File: config.mk
export PLATFORM = ihp-sg13g2
export DESIGN_NAME = fwd_hazard_unit
export DESIGN_NICKNAME = d
export VERILOG_FILES = /design/src/rtl/fwd_hazard_unit.sv
export SDC_FILE = /design/constraint.sdc
export NUM_CORES = 1
export LEC_CHECK = 0
export BUFFER_PORTS_ARGS = -buffer_cell sg13g2_buf_2
export CAP_MARGIN = 5
export CELL_PAD_IN_SITES_DETAIL_PLACEMENT = 1
export CELL_PAD_IN_SITES_GLOBAL_PLACEMENT = 1
export CORE_MARGIN = 20
export CORE_UTILIZATION = 28
export CTS_CLUSTER_DIAMETER = 100
export DETAILED_ROUTE_END_ITERATION = 16
export PLACE_DENSITY_LB_ADDON = 0.05
export SYNTH_ARGS = -nofsm -noshare
export SYNTH_HDL_FRONTEND = slang
export SYNTH_SLANG_ARGS = --single-unit
File: constraint.sdc
create_clock -name clk -period 1.24 [get_ports clk]
set_input_delay 0.248 -clock clk [delete_from_list [all_inputs] [get_ports clk]]
set_output_delay 0.248 -clock clk [all_outputs]
set_load 0.02 [all_outputs]
File: src/rtl/fwd_hazard_unit.sv
// fwd_hazard_unit: shadow pipeline of in-flight writers producing
// registered EX forwarding selects and a combinational load-use stall.
//
// Ports:
//   clk, rst_n      clock, async active-low reset
//   id_valid        ID holds a real instruction
//   id_rs_vec       ID source indices, operand i at [i*REG_AW +: REG_AW]
//   id_rd           ID destination register
//   id_regwrite     ID instruction writes a register
//   id_memread      ID instruction is a load
//   flush           squash the instruction advancing into EX
//   fwd_sel_vec     per-operand EX select (0 = regfile, k = stage k)
//   stall           hold PC and IF/ID, bubble into EX
//   stat_stall_cnt  cycles with stall high (FWD_HAZARD_STATS_EN only)
//   stat_fwd_cnt    EX entries with any forward (FWD_HAZARD_STATS_EN only)
//
// Optional feature macro: FWD_HAZARD_STATS_EN adds saturating counters.
module fwd_hazard_unit #(
  parameter int REG_AW     = 5,
  parameter int NUM_SRC    = 2,
  parameter int FWD_DEPTH  = 2,
  parameter int LOAD_STAGE = 2,
  parameter int SELW       = $clog2(FWD_DEPTH + 1)
) (
  input  logic                      clk,
  input  logic                      rst_n,
  input  logic                      id_valid,
  input  logic [NUM_SRC*REG_AW-1:0] id_rs_vec,
  input  logic [REG_AW-1:0]         id_rd,
  input  logic                      id_regwrite,
  input  logic                      id_memread,
  input  logic                      flush,
`ifdef FWD_HAZARD_STATS_EN
  output logic [15:0]               stat_stall_cnt,
  output logic [15:0]               stat_fwd_cnt,
`endif
  output logic [NUM_SRC*SELW-1:0]   fwd_sel_vec,
  output logic                      stall
);

  typedef struct packed {
    logic              valid;
    logic [REG_AW-1:0] rd;
    logic              regwrite;
    logic              load;
  } shadow_t;

  // Only stages 0..FWD_DEPTH-1 are ever compared; the oldest stage
  // has already committed (write-first regfile) by the time a new
  // instruction reaches EX, so it is not kept.
  shadow_t sh_q [FWD_DEPTH];

  logic [REG_AW-1:0] rs_w    [NUM_SRC];
  logic [SELW-1:0]   best    [NUM_SRC];
  logic              best_ld [NUM_SRC];
  logic              hazard;
  logic              issue;
  logic              any_fwd;
  logic [NUM_SRC*SELW-1:0] sel_q;

  for (genvar g = 0; g < NUM_SRC; g++) begin : g_rs
    assign rs_w[g] = id_rs_vec[g*REG_AW +: REG_AW];
  end

  function automatic logic hit(shadow_t e, logic [REG_AW-1:0] rs);
    return e.valid && e.regwrite &&
           (e.rd != '0) && (e.rd == rs);
  endfunction

  // Scan oldest to youngest so the youngest match is the last write.
  always_comb begin
    for (int i = 0; i < NUM_SRC; i++) begin
      best[i]    = '0;
      best_ld[i] = 1'b0;
      for (int s = FWD_DEPTH - 1; s >= 0; s--) begin
        if (hit(sh_q[s], rs_w[i])) begin
          best[i]    = SELW'(s + 1);
          best_ld[i] = sh_q[s].load;
        end
      end
    end
  end

  // A younger load shadows any older ALU writer of the same reg.
  always_comb begin
    hazard = 1'b0;
    for (int i = 0; i < NUM_SRC; i++) begin
      if (best_ld[i] && (32'(best[i]) < LOAD_STAGE))
        hazard = 1'b1;
    end
  end

  assign stall = id_valid && hazard;
  assign issue = id_valid && !stall && !flush;

  always_comb begin
    any_fwd = 1'b0;
    for (int i = 0; i < NUM_SRC; i++) begin
      if (best[i] != '0)
        any_fwd = 1'b1;
    end
    any_fwd = any_fwd && issue;
  end

  always_ff @(posedge clk or negedge rst_n) begin
    if (!rst_n) begin
      for (int s = 0; s < FWD_DEPTH; s++)
        sh_q[s] <= '0;
    end else begin
      if (issue) begin
        sh_q[0].valid    <= 1'b1;
        sh_q[0].rd       <= id_rd;
        sh_q[0].regwrite <= id_regwrite;
        sh_q[0].load     <= id_memread;
      end else begin
        sh_q[0] <= '0;
      end
      for (int s = 1; s < FWD_DEPTH; s++)
        sh_q[s] <= sh_q[s-1];
    end
  end

  always_ff @(posedge clk or negedge rst_n) begin
    if (!rst_n) begin
      sel_q <= '0;
    end else begin
      for (int i = 0; i < NUM_SRC; i++)
        sel_q[i*SELW +: SELW] <= issue ? best[i] : '0;
    end
  end

  assign fwd_sel_vec = sel_q;

`ifdef FWD_HAZARD_STATS_EN
  logic [15:0] stall_cnt_q;
  logic [15:0] fwd_cnt_q;

  always_ff @(posedge clk or negedge rst_n) begin
    if (!rst_n) begin
      stall_cnt_q <= '0;
      fwd_cnt_q   <= '0;
    end else begin
      if (stall && (stall_cnt_q != 16'hFFFF))
        stall_cnt_q <= stall_cnt_q + 16'd1;
      if (any_fwd && (fwd_cnt_q != 16'hFFFF))
        fwd_cnt_q <= fwd_cnt_q + 16'd1;
    end
  end

  assign stat_stall_cnt = stall_cnt_q;
  assign stat_fwd_cnt   = fwd_cnt_q;
`else
  logic unused_fwd;
  assign unused_fwd = any_fwd;
`endif

endmodule

==> impl_metrics.json, run 1 <==
{
  "max_freq_ghz": 0.843,
  "synth.lib_cells_used.distinct": 17,
  "clock_sink_count": 19,
  "synth.ff_latch_count": 19,
  "synth.yosys.warnings": 1,
  "detailed_place_hpwl_um": 2520,
  "finalCriticalPeriod_ns": 1.19,
  "detailroute.via_count": 678,
  "cts_tree": "built",
  "layout_commonest_cell": "sg13g2_buf_2",
  "remaining_number_of_nets_flagged_by_the_antenna_check_after_routing": 0,
  "fill_cells": 395,
  "switching_share": 0.158,
  "crit_path_max_fanout": 4,
  "most-common-layout-cells": "25 x sg13g2_buf_2, 14 x sg13g2_xor2_1, 14 x sg13g2_dfrbpq_1",
  "grt_start_max_net_pins": 9,
  "die_area_sq_um": 13500,
  "timing.critical_path.slowest_stage_cell": "sg13g2_dfrbpq_2",
  "setup.worst_path.end_class": "primary output",
  "globalRouteTotalUtil": 0.0338,
  "power_leakage_nw": 213,
  "postSynthCellCount": 89,
  "finalHoldViolCount": 0,
  "avgViaCountPerCell": 5.47,
  "metal3_length_um": 1430,
  "pins_over_their_fanout_limit": 0,
  "syn_area_sq_um": 1630,
  "critical_path_buf_inv_count": 1,
  "finalSetupTns_ns": 0,
  "timing.hold.worst.class": "in -> reg",
  "max_slew_margin": 0.916,
  "power_frac_seq": 0.692,
  "max-vdd-ir-drop_mv": 3.39,
  "wirelength_um": 3130,
  "path_cells": "xor2_1, nor3_2, a22oi_1, nor2_1, buf_2",
  "core_region_area_sq_um": 5450,
  "syn-mean-instance-area_sq_um": 18.3,
  "share_of_synthesized_area_occupied_by_flip_flops_and_latches": 0.570,
  "detail_route.first_pass.iterations": 3,
  "syn_nets": 110,
  "antenna_cells_inserted": 0,
  "cts.reportedPaths.clkPinSlew_ns": 0.04,
  "rsz0062_at_grt": "false",
  "routedWlPerCell_um": 25.2,
  "grt_first_pass_wirelength_um": 4870,
  "comb_power_share": 0.074,
  "layout_overhead_on_the_synthesized_area_pct": 21.8,
  "finalWeightedCongestion": 0.510,
  "worst_slew_pin_slew_ns": 0.212,
  "critical_path_data_arrival_time_ns": 0.94,
  "placementRows": 19,
  "horizontal_die_dimension_um": 116,
  "drc": 0,
  "highest_layer": "Metal4",
  "drive_above_1_share": 0.323,
  "crit_path_class": "reg -> out",
  "buffer_ports.inserted": 25,
  "skew_ns": 0.00701,
  "drtIter0Drc": 13,
  "floorplan.die.height_um": 116,
  "timing.critical_path.max_delay_family": "flip-flops",
  "grt_pass1_vias": 759,
  "min_period_over_period": 0.956,
  "tritoncts.num_buffers": 5,
  "internal-power_mw": 1.05,
  "pwr_density_nw_per_um2": 626,
  "ctsHtreeMaxLevel": 2,
  "wirelength_metal2_um": 1680,
  "floorplan.initialDensity": 0.300,
  "io_pins": 26,
  "cts_root_buf": "sg13g2_buf_4",
  "worst-endpoint-required_ns": 0.99,
  "insertion_delay_ns": 0.19,
  "max_cap_viol_count": 0,
  "metal4WireLength_um": 7,
  "tapCellCount": 0,
  "fin_util": 0.365,
  "total_switching_power_uw": 197,
  "critical-path-max-stage-delay_ns": 0.21,
  "power.clock.fraction": 0.234,
  "timing_max_transition_violations_final": 0,
  "antenna_found_initial": 0,
  "critical_path.startpoint_type": "register",
  "grt_overflow": 0,
  "run_status": "finished, final reports clean",
  "cts_max_path_buffers": 2,
  "final_net_count": 146,
  "finalSetupViolCount": 0
}
## cell usage after synthesis
master	count	area, sq um
sg13g2_dfrbpq_1	19	931
sg13g2_xor2_1	14	203
sg13g2_inv_1	12	65.3
sg13g2_nor2_1	10	72.6
sg13g2_nand3_1	7	63.5
sg13g2_xnor2_1	6	87.1
sg13g2_a21oi_1	4	36.3
sg13g2_nor3_1	4	36.3
sg13g2_nand2_1	3	21.8
sg13g2_nor3_2	2	32.7
sg13g2_nor4_1	2	21.8
sg13g2_a22oi_1	1	10.8
sg13g2_and2_1	1	9.07
sg13g2_buf_4	1	14.5
sg13g2_nand2b_1	1	9.07
sg13g2_nor2b_1	1	9.07
sg13g2_o21ai_1	1	9.07
## flip-flops by register name, indices dropped and copies added, names as in the netlist
signal	cells
sh_q	15
fwd_sel_vec	4
## power by group through the flow
stage,registers [mW],clock network (mW),logic [mW]
4_1_cts,0.859,0.305,0.0894
6_report,0.862,0.292,0.0922
3_3_place_gp,0.869,0,0.0887
3_5_place_dp,0.868,0,0.0884
5_1_grt,0.862,0.329,0.102
2_1_floorplan,0.866,0,0.0461
## metal layers
layer | up-vias | track usage
Metal1 | 369 | -
Metal2 | 307 | 0.0822
Metal3 | 2 | 0.0560
Metal4 | 0 | 0
Metal5 | - | 0
## logic make-up (layout without fill, tap and decap cells)
kind of cell / after synthesis / after routing / share of synthesized area
simple gates: 31 / 31 / 0.169
xor+xnor: 20 / 20 / 0.178
flops: 19 / 19 / 0.570
buf+inv: 13 / 48 / 0.0489
compound gates: 6 / 6 / 0.0344
## worst paths after layout
kind / start / cells past startpoint / slack, ns / endpoint
min in group asynchronous: rst_n / 1 / 0.29 / sh_q[3]$_DFF_PN0_
hold reg to reg: sh_q[15]$_DFF_PN0_ / 0 / 0.21 / sh_q[7]$_DFF_PN0_
setup / recovery: sh_q[13]$_DFF_PN0_ / 5 / 0.05 / stall
max in group asynchronous: rst_n / 2 / 0.67 / sh_q[13]$_DFF_PN0_
hold / removal: id_rd[4] / 3 / 0.20 / sh_q[14]$_DFF_PN0_
setup reg to reg: sh_q[13]$_DFF_PN0_ / 7 / 0.17 / sh_q[11]$_DFF_PN0_
## worst reg2reg max path, delay by kind of cell (launching register included)
kind,cells,stage delay [ns]
xor gates and xnor gates,1,0.12
and+or+nand+nor,2,0.18
DFF,1,0.21
buffers and inverters,2,0.26
AOI/OAI and AO/OA,2,0.20
## cell type report
cell class | instances | area (sq um) | share of cell area
Sequential cell | 19 | 940 | 0.473
Timing Repair Buffer | 30 | 263 | 0.132
Clock inverter | 1 | 5.44 | 0.00274
Inverter | 12 | 65.3 | 0.0328
Clock buffer | 5 | 72.6 | 0.0365
Multi-Input combinational cell | 57 | 642 | 0.323
## through the flow
| stage | cell area (sq um) | setup slack (ns) | cells | hold WS, ns | total power [mW] |
|---|---|---|---|---|---|
| 3_3_place_gp | 1870 | 0.103 | 116 | 0.196 | 0.957 |
| 3_5_place_dp | 1870 | 0.116 | 116 | 0.198 | 0.957 |
| 6_report | 1990 | 0.0541 | 124 | 0.201 | 1.25 |
| 4_1_cts | 1950 | 0.000388 | 122 | 0.198 | 1.25 |
| 2_1_floorplan | 1630 | 0.281 | 89 | 0.193 | 0.912 |
| 5_1_grt | 1990 | 0.00190 | 124 | 0.199 | 1.29 |
## timing repair
action	4_1_cts	5_1_grt
endpoints found under the setup margin	1	1
endpoints found under the hold margin	0	0
setup buffers	0	2
pin swaps	0	2
hold buffers	0	0
resized for setup	2	6
gates cloned	0	0
Note: power is estimated with default switching activity, not from simulation.
==> run 2, diff against run 1 <==
CTS_BUF_LIST = sg13g2_buf_2   (was default)
==> run 2 against run 1 <==
  * Critical path depth did not move
  * Wire length rose by 0.22%
  * Global-route usage rose by 0.11 points
  * Via count rose by 1.6%
  * Hold slack got worse by 0.0063 ns
  * Critical path type unchanged
  * Largest cell class unchanged
==> impl_metrics.json, run 2 (synthesis results as in run 1) <==
{
  "groute.layer.metal2.usage": 0.0850,
  "grtUsagemetal3": 0.0578,
  "gr-usage-metal4": 0,
  "layout_commonest_cell": "sg13g2_buf_2",
  "detail_route.first_pass.iterations": 3,
  "placementRows": 19,
  "footprint_of_the_flip_flops_and_latches_sq_um": 940,
  "fill_cells": 399,
  "antenna_found_initial": 0,
  "cts_tree": "built",
  "critical_path_data_arrival_time_ns": 0.93,
  "largest_reg_flops": 15,
  "floorplan.initialDensity": 0.300,
  "min_period_over_period": 0.949,
  "multiInputGateArea_sq_um": 642,
  "grt_first_pass_wirelength_um": 4940,
  "worst_slew_pin_slew_ns": 0.206,
  "pins_over_their_fanout_limit": 0,
  "globalRouteTotalUtil": 0.0349,
  "max_cap_viol_count": 0,
  "cts_root_buf": "sg13g2_buf_2",
  "max-vdd-ir-drop_mv": 3.37,
  "drtIter0Drc": 20,
  "routedWlPerCell_um": 24.9,
  "timing.critical_path.slowest_stage_cell": "sg13g2_dfrbpq_2",
  "most-common-layout-cells": "30 x sg13g2_buf_2, 14 x sg13g2_xor2_1, 14 x sg13g2_dfrbpq_1",
  "avgViaCountPerCell": 5.47,
  "timing_max_transition_violations_final": 0,
  "total_power_mw": 1.17,
  "wirelength_um": 3130,
  "timing.critical_path.max_delay_family": "flip-flops",
  "cts_max_path_buffers": 2,
  "finalCriticalPeriod_ns": 1.18,
  "crit_path_class": "reg -> out",
  "detailroute.via_count": 689,
  "grt_start_max_net_pins": 9,
  "power_leakage_nw": 213,
  "critical_path.startpoint_type": "register",
  "path_cells": "xor2_1, nor3_2, a22oi_1, nor2_1, buf_2",
  "fin_util": 0.363,
  "tapCellCount": 0,
  "buffer_ports.inserted": 25,
  "antenna_cells_inserted": 0,
  "most_congested_layer_reported_by_global_routing": "Metal2",
  "worst-endpoint-required_ns": 0.99,
  "max_slew_margin": 0.918,
  "setup.worst_path.end_class": "primary output",
  "grt_overflow": 0,
  "ctsHtreeMaxLevel": 2,
  "drive_above_1_share": 0.317,
  "finalWeightedCongestion": 0.510,
  "core_region_area_sq_um": 5450,
  "clock_sink_count": 19,
  "finalHoldViolCount": 0,
  "timing.hold.worst.class": "in -> reg",
  "floorplan.die.height_um": 116,
  "tritoncts.num_buffers": 5,
  "run_status": "finished, final reports clean",
  "layout_overhead_on_the_synthesized_area_pct": 21.0,
  "drc": 0,
  "skew_ns": 0.0102,
  "die_area_sq_um": 13500,
  "largest-register": "sh_q",
  "cts.reportedPaths.clkPinSlew_ns": 0.07,
  "cts.hold.buffers_added": 0,
  "final_net_count": 148,
  "rsz0062_at_grt": "true",
  "max_freq_ghz": 0.850,
  "io_pins": 26,
  "insertion_delay_ns": 0.19,
  "remaining_number_of_nets_flagged_by_the_antenna_check_after_routing": 0,
  "critical_path_buf_inv_count": 1,
  "detailed_place_hpwl_um": 2520,
  "crit_path_max_fanout": 4,
  "finalSetupViolCount": 0,
  "horizontal_die_dimension_um": 116,
  "critical-path-max-stage-delay_ns": 0.21,
  "grt_pass1_vias": 754,
  "pwr_density_nw_per_um2": 591
}
-- run 2: changes by cell type in the layout (fill, tap and decap cells not counted) --
cell          before  now
sg13g2_buf_4       5    0
sg13g2_buf_2      25   30
sg13g2_buf_1       5    7
-- run 2: routing by layer --
layer	wire [um]	part of all wire	up-vias
Metal5	0	0	-
Metal4	36	0.011	0
Metal3	1430	0.46	8
Metal2	1660	0.53	310
Metal1	-	-	371
-- run 2: final cells by class --
| type | count | area share |
|---|---|---|
| Multi-Input combinational cell | 57 | 0.325 |
| Inverter | 12 | 0.0331 |
| Timing Repair Buffer | 32 | 0.140 |
| Clock buffer | 5 | 0.0230 |
| Clock inverter | 1 | 0.00275 |
| Sequential cell | 19 | 0.476 |
-- run 2: path summary, 6_finish.rpt --
path,start,to,slack (ns),cells past startpoint
worst max-delay path,sh_q[13]$_DFF_PN0_,stall,0.06,5
worst min-delay path,id_rd[4],sh_q[14]$_DFF_PN0_,0.19,3
worst max register to register,sh_q[13]$_DFF_PN0_,sh_q[9]$_DFF_PN0_,0.18,7
worst min register to register,sh_q[15]$_DFF_PN0_,sh_q[7]$_DFF_PN0_,0.21,0
max in group asynchronous,rst_n,sh_q[10]$_DFF_PN0_,0.67,2
min in group asynchronous,rst_n,sh_q[3]$_DFF_PN0_,0.28,1
-- run 2: repair_timing --
item                                    4_1_cts  5_1_grt
endpoints found under the setup margin        1        1
pin swaps                                     0        6
setup buffers                                 0        4
gates resized for setup                       4        4
-- run 2: metrics by stage --
stage | instances | instance area [sq um] | hold WS [ns] | TNS, ns | setup WS [ns]
CTS | 122 | 1930 | 0.185 | 0 | 0.00382
finish | 126 | 1980 | 0.195 | 0 | 0.0632
floorplan | 89 | 1630 | 0.193 | 0 | 0.281
detailed placement | 116 | 1870 | 0.198 | 0 | 0.116
global placement | 116 | 1870 | 0.196 | 0 | 0.103
global route | 126 | 1980 | 0.175 | -0.0138 | -0.0138
-- run 2: worst reg2reg max path, delay by kind of cell, from the launching register on --
family / cells / stage delay [ns]
compound gates: 2 / 0.18
xor+xnor: 1 / 0.12
buf+inv: 2 / 0.26
flops: 1 / 0.21
simple gates: 2 / 0.17
-- run 2: report_power, final --
group          total [mW]  switching, mW  internal [mW]
clock network       0.217          0.134         0.0828
registers           0.857         0.0111          0.846
logic              0.0930         0.0451         0.0479
total                1.17          0.190          0.977
==> run 3, diff against run 2 <==
PLACE_DENSITY_LB_ADDON = 0.1   (was 0.05)
==> run 3 against run 2 <==
  * Utilization fell by 0.17 points
  * Sequential share of layout area rose by 0.13 points
  * Final cell count fell by 0.79%
  * Sequential power barely moved
  * First-iteration DRC count fell by 5.0%
  * Clock skew fell by 0.0068 ns
  * Final area fell by 0.46%
  * Combinational power barely moved
  * Critical path type unchanged
  * Critical endpoint unchanged
==> impl_metrics.json, run 3 (synthesis results as in run 1) <==
{
  "most-common-layout-cells": "30 x sg13g2_buf_2, 15 x sg13g2_dfrbpq_1, 14 x sg13g2_xor2_1",
  "largest-register": "sh_q",
  "detailroute.via_count": 667,
  "metal3_length_um": 1340,
  "max_slew_margin": 0.909,
  "total_power_mw": 1.16,
  "drc": 0,
  "grt_start_max_net_pins": 9,
  "detail_route.first_pass.iterations": 3,
  "highest_layer": "Metal3",
  "timing.critical_path.slowest_stage_cell": "sg13g2_dfrbpq_2",
  "largest_reg_flops": 15,
  "placementRows": 19,
  "switching_share": 0.157,
  "power.clock.fraction": 0.179,
  "worst_slew_pin_slew_ns": 0.228,
  "internal-power_uw": 977,
  "metal4WireLength_um": 0,
  "ctsHtreeMaxLevel": 2,
  "antenna_found_initial": 0,
  "path_cells": "xor2_1, nor3_2, a22oi_1, nor2_1, buf_2",
  "critical_path_buf_inv_count": 1,
  "critical-path-max-stage-delay_ns": 0.22,
  "grt_first_pass_wirelength_um": 4950,
  "avgViaCountPerCell": 5.34,
  "total_switching_power_uw": 182,
  "globalRouteTotalUtil": 0.0337,
  "setup.worst_path.end_class": "primary output",
  "buffer_ports.inserted": 25,
  "grt_pass1_vias": 791,
  "cts_root_buf": "sg13g2_buf_2",
  "finalSetupTns_ns": 0,
  "horizontal_die_dimension_um": 116,
  "post-place-cells": 116,
  "finalHoldViolCount": 0,
  "finalWeightedCongestion": 0.506,
  "crit_path_class": "reg -> out",
  "max-vdd-ir-drop_mv": 3.78,
  "cts.reportedPaths.clkPinSlew_ns": 0.06,
  "comb_power_share": 0.080,
  "rsz0062_at_grt": "true",
  "cts.hold.buffers_added": 0,
  "cts_tree": "built",
  "drtIter0Drc": 19,
  "io_pins": 26,
  "drive_above_1_share": 0.312,
  "timing.hold.worst.class": "in -> reg",
  "fin_hold_ws_ns": 0.200,
  "critical_path_data_arrival_time_ns": 0.95,
  "finalSetupViolCount": 0,
  "finalCriticalPeriod_ns": 1.20,
  "worst-endpoint-required_ns": 0.99,
  "insertion_delay_ns": 0.19,
  "clock_sink_count": 19,
  "timing_max_transition_violations_final": 0,
  "power_frac_seq": 0.740,
  "min_period_over_period": 0.965,
  "pins_over_their_fanout_limit": 0,
  "grt_overflow": 0,
  "die_area_sq_um": 13500,
  "tapCellCount": 0,
  "layout_commonest_cell": "sg13g2_buf_2",
  "floorplan.initialDensity": 0.300,
  "core_region_area_sq_um": 5450,
  "max_cap_viol_count": 0,
  "remaining_number_of_nets_flagged_by_the_antenna_check_after_routing": 0,
  "layout_overhead_on_the_synthesized_area_pct": 20.4,
  "floorplan.die.height_um": 116,
  "max_freq_ghz": 0.836,
  "routedWlPerCell_um": 24.6,
  "final_net_count": 147,
  "cts_max_path_buffers": 2,
  "run_status": "finished, final reports clean",
  "tritoncts.num_buffers": 5,
  "pwr_density_nw_per_um2": 589,
  "crit_path_max_fanout": 4,
  "power_leakage_nw": 214,
  "fill_cells": 395,
  "wirelength_metal2_um": 1740,
  "antenna_cells_inserted": 0,
  "critical_path.startpoint_type": "register",
  "skew_ns": 0.00334,
  "detailed_place_hpwl_um": 2500,
  "wirelength_um": 3080,
  "timing.critical_path.max_delay_family": "flip-flops",
  "stdcell_count": 125
}
[run 3: cell types whose count changed in the layout (fill, tap and decap cells not counted)]
cell	previous run	this run
sg13g2_buf_1	7	6
sg13g2_dfrbpq_2	5	4
sg13g2_dfrbpq_1	14	15
[run 3: metal layers]
layer / global-route usage / vias up
Metal5: 0 / -
Metal1: - / 370
Metal4: 0 / 0
Metal2: 0.0829 / 297
Metal3: 0.0552 / 0
[run 3: timing repair]
action                     CTS  global route
pin swaps                    2             3
setup endpoints to repair    1             1
setup buffers                2             1
resized for setup            5             2
[run 3: power by group through the flow]
stage               clock network, mW  logic (mW)  registers [mW]
floorplan                           0      0.0461           0.866
global placement                    0      0.0880           0.869
detailed placement                  0      0.0889           0.869
CTS                             0.218      0.0929           0.856
global route                    0.239       0.104           0.857
finish                          0.208      0.0932           0.858
[run 3: metrics by stage]
step | area (sq um) | worst slack (ns) | util
global placement | 1870 | 0.112 | 0.343
floorplan | 1630 | 0.281 | -
CTS | 1950 | 0.00215 | 0.357
global route | 1970 | -0.0398 | 0.361
finish | 1970 | 0.0440 | 0.361
detailed placement | 1870 | 0.107 | 0.343
[run 3: final cells by class]
class / count / area [sq um] / share of cell area
clock inverters: 1 / 5.44 / 0.00277
multi-input cells: 57 / 642 / 0.327
inverters: 12 / 65.3 / 0.0332
repair buffers: 31 / 270 / 0.137
clock buffers: 5 / 45.4 / 0.0231
flip-flops and latches: 19 / 938 / 0.477
[run 3: path summary, 6_finish.rpt]
path | start | end | slack [ns] | cells past startpoint
max in group asynchronous | rst_n | fwd_sel_vec[3]$_DFF_PN0_ | 0.67 | 2
hold reg to reg | sh_q[9]$_DFF_PN0_ | sh_q[1]$_DFF_PN0_ | 0.21 | 0
min in group asynchronous | rst_n | sh_q[11]$_DFF_PN0_ | 0.28 | 1
setup reg to reg | sh_q[13]$_DFF_PN0_ | sh_q[13]$_DFF_PN0_ | 0.17 | 7
hold / removal | id_rd[2] | sh_q[12]$_DFF_PN0_ | 0.20 | 3
setup / recovery | sh_q[13]$_DFF_PN0_ | stall | 0.04 | 5
[run 3: worst register-to-register path, delay by kind of cell (launching register included)]
family,cells,stage delay [ns]
compound gates,2,0.19
buf+inv,2,0.25
flops,1,0.22
simple gates,2,0.18
xor+xnor,1,0.12
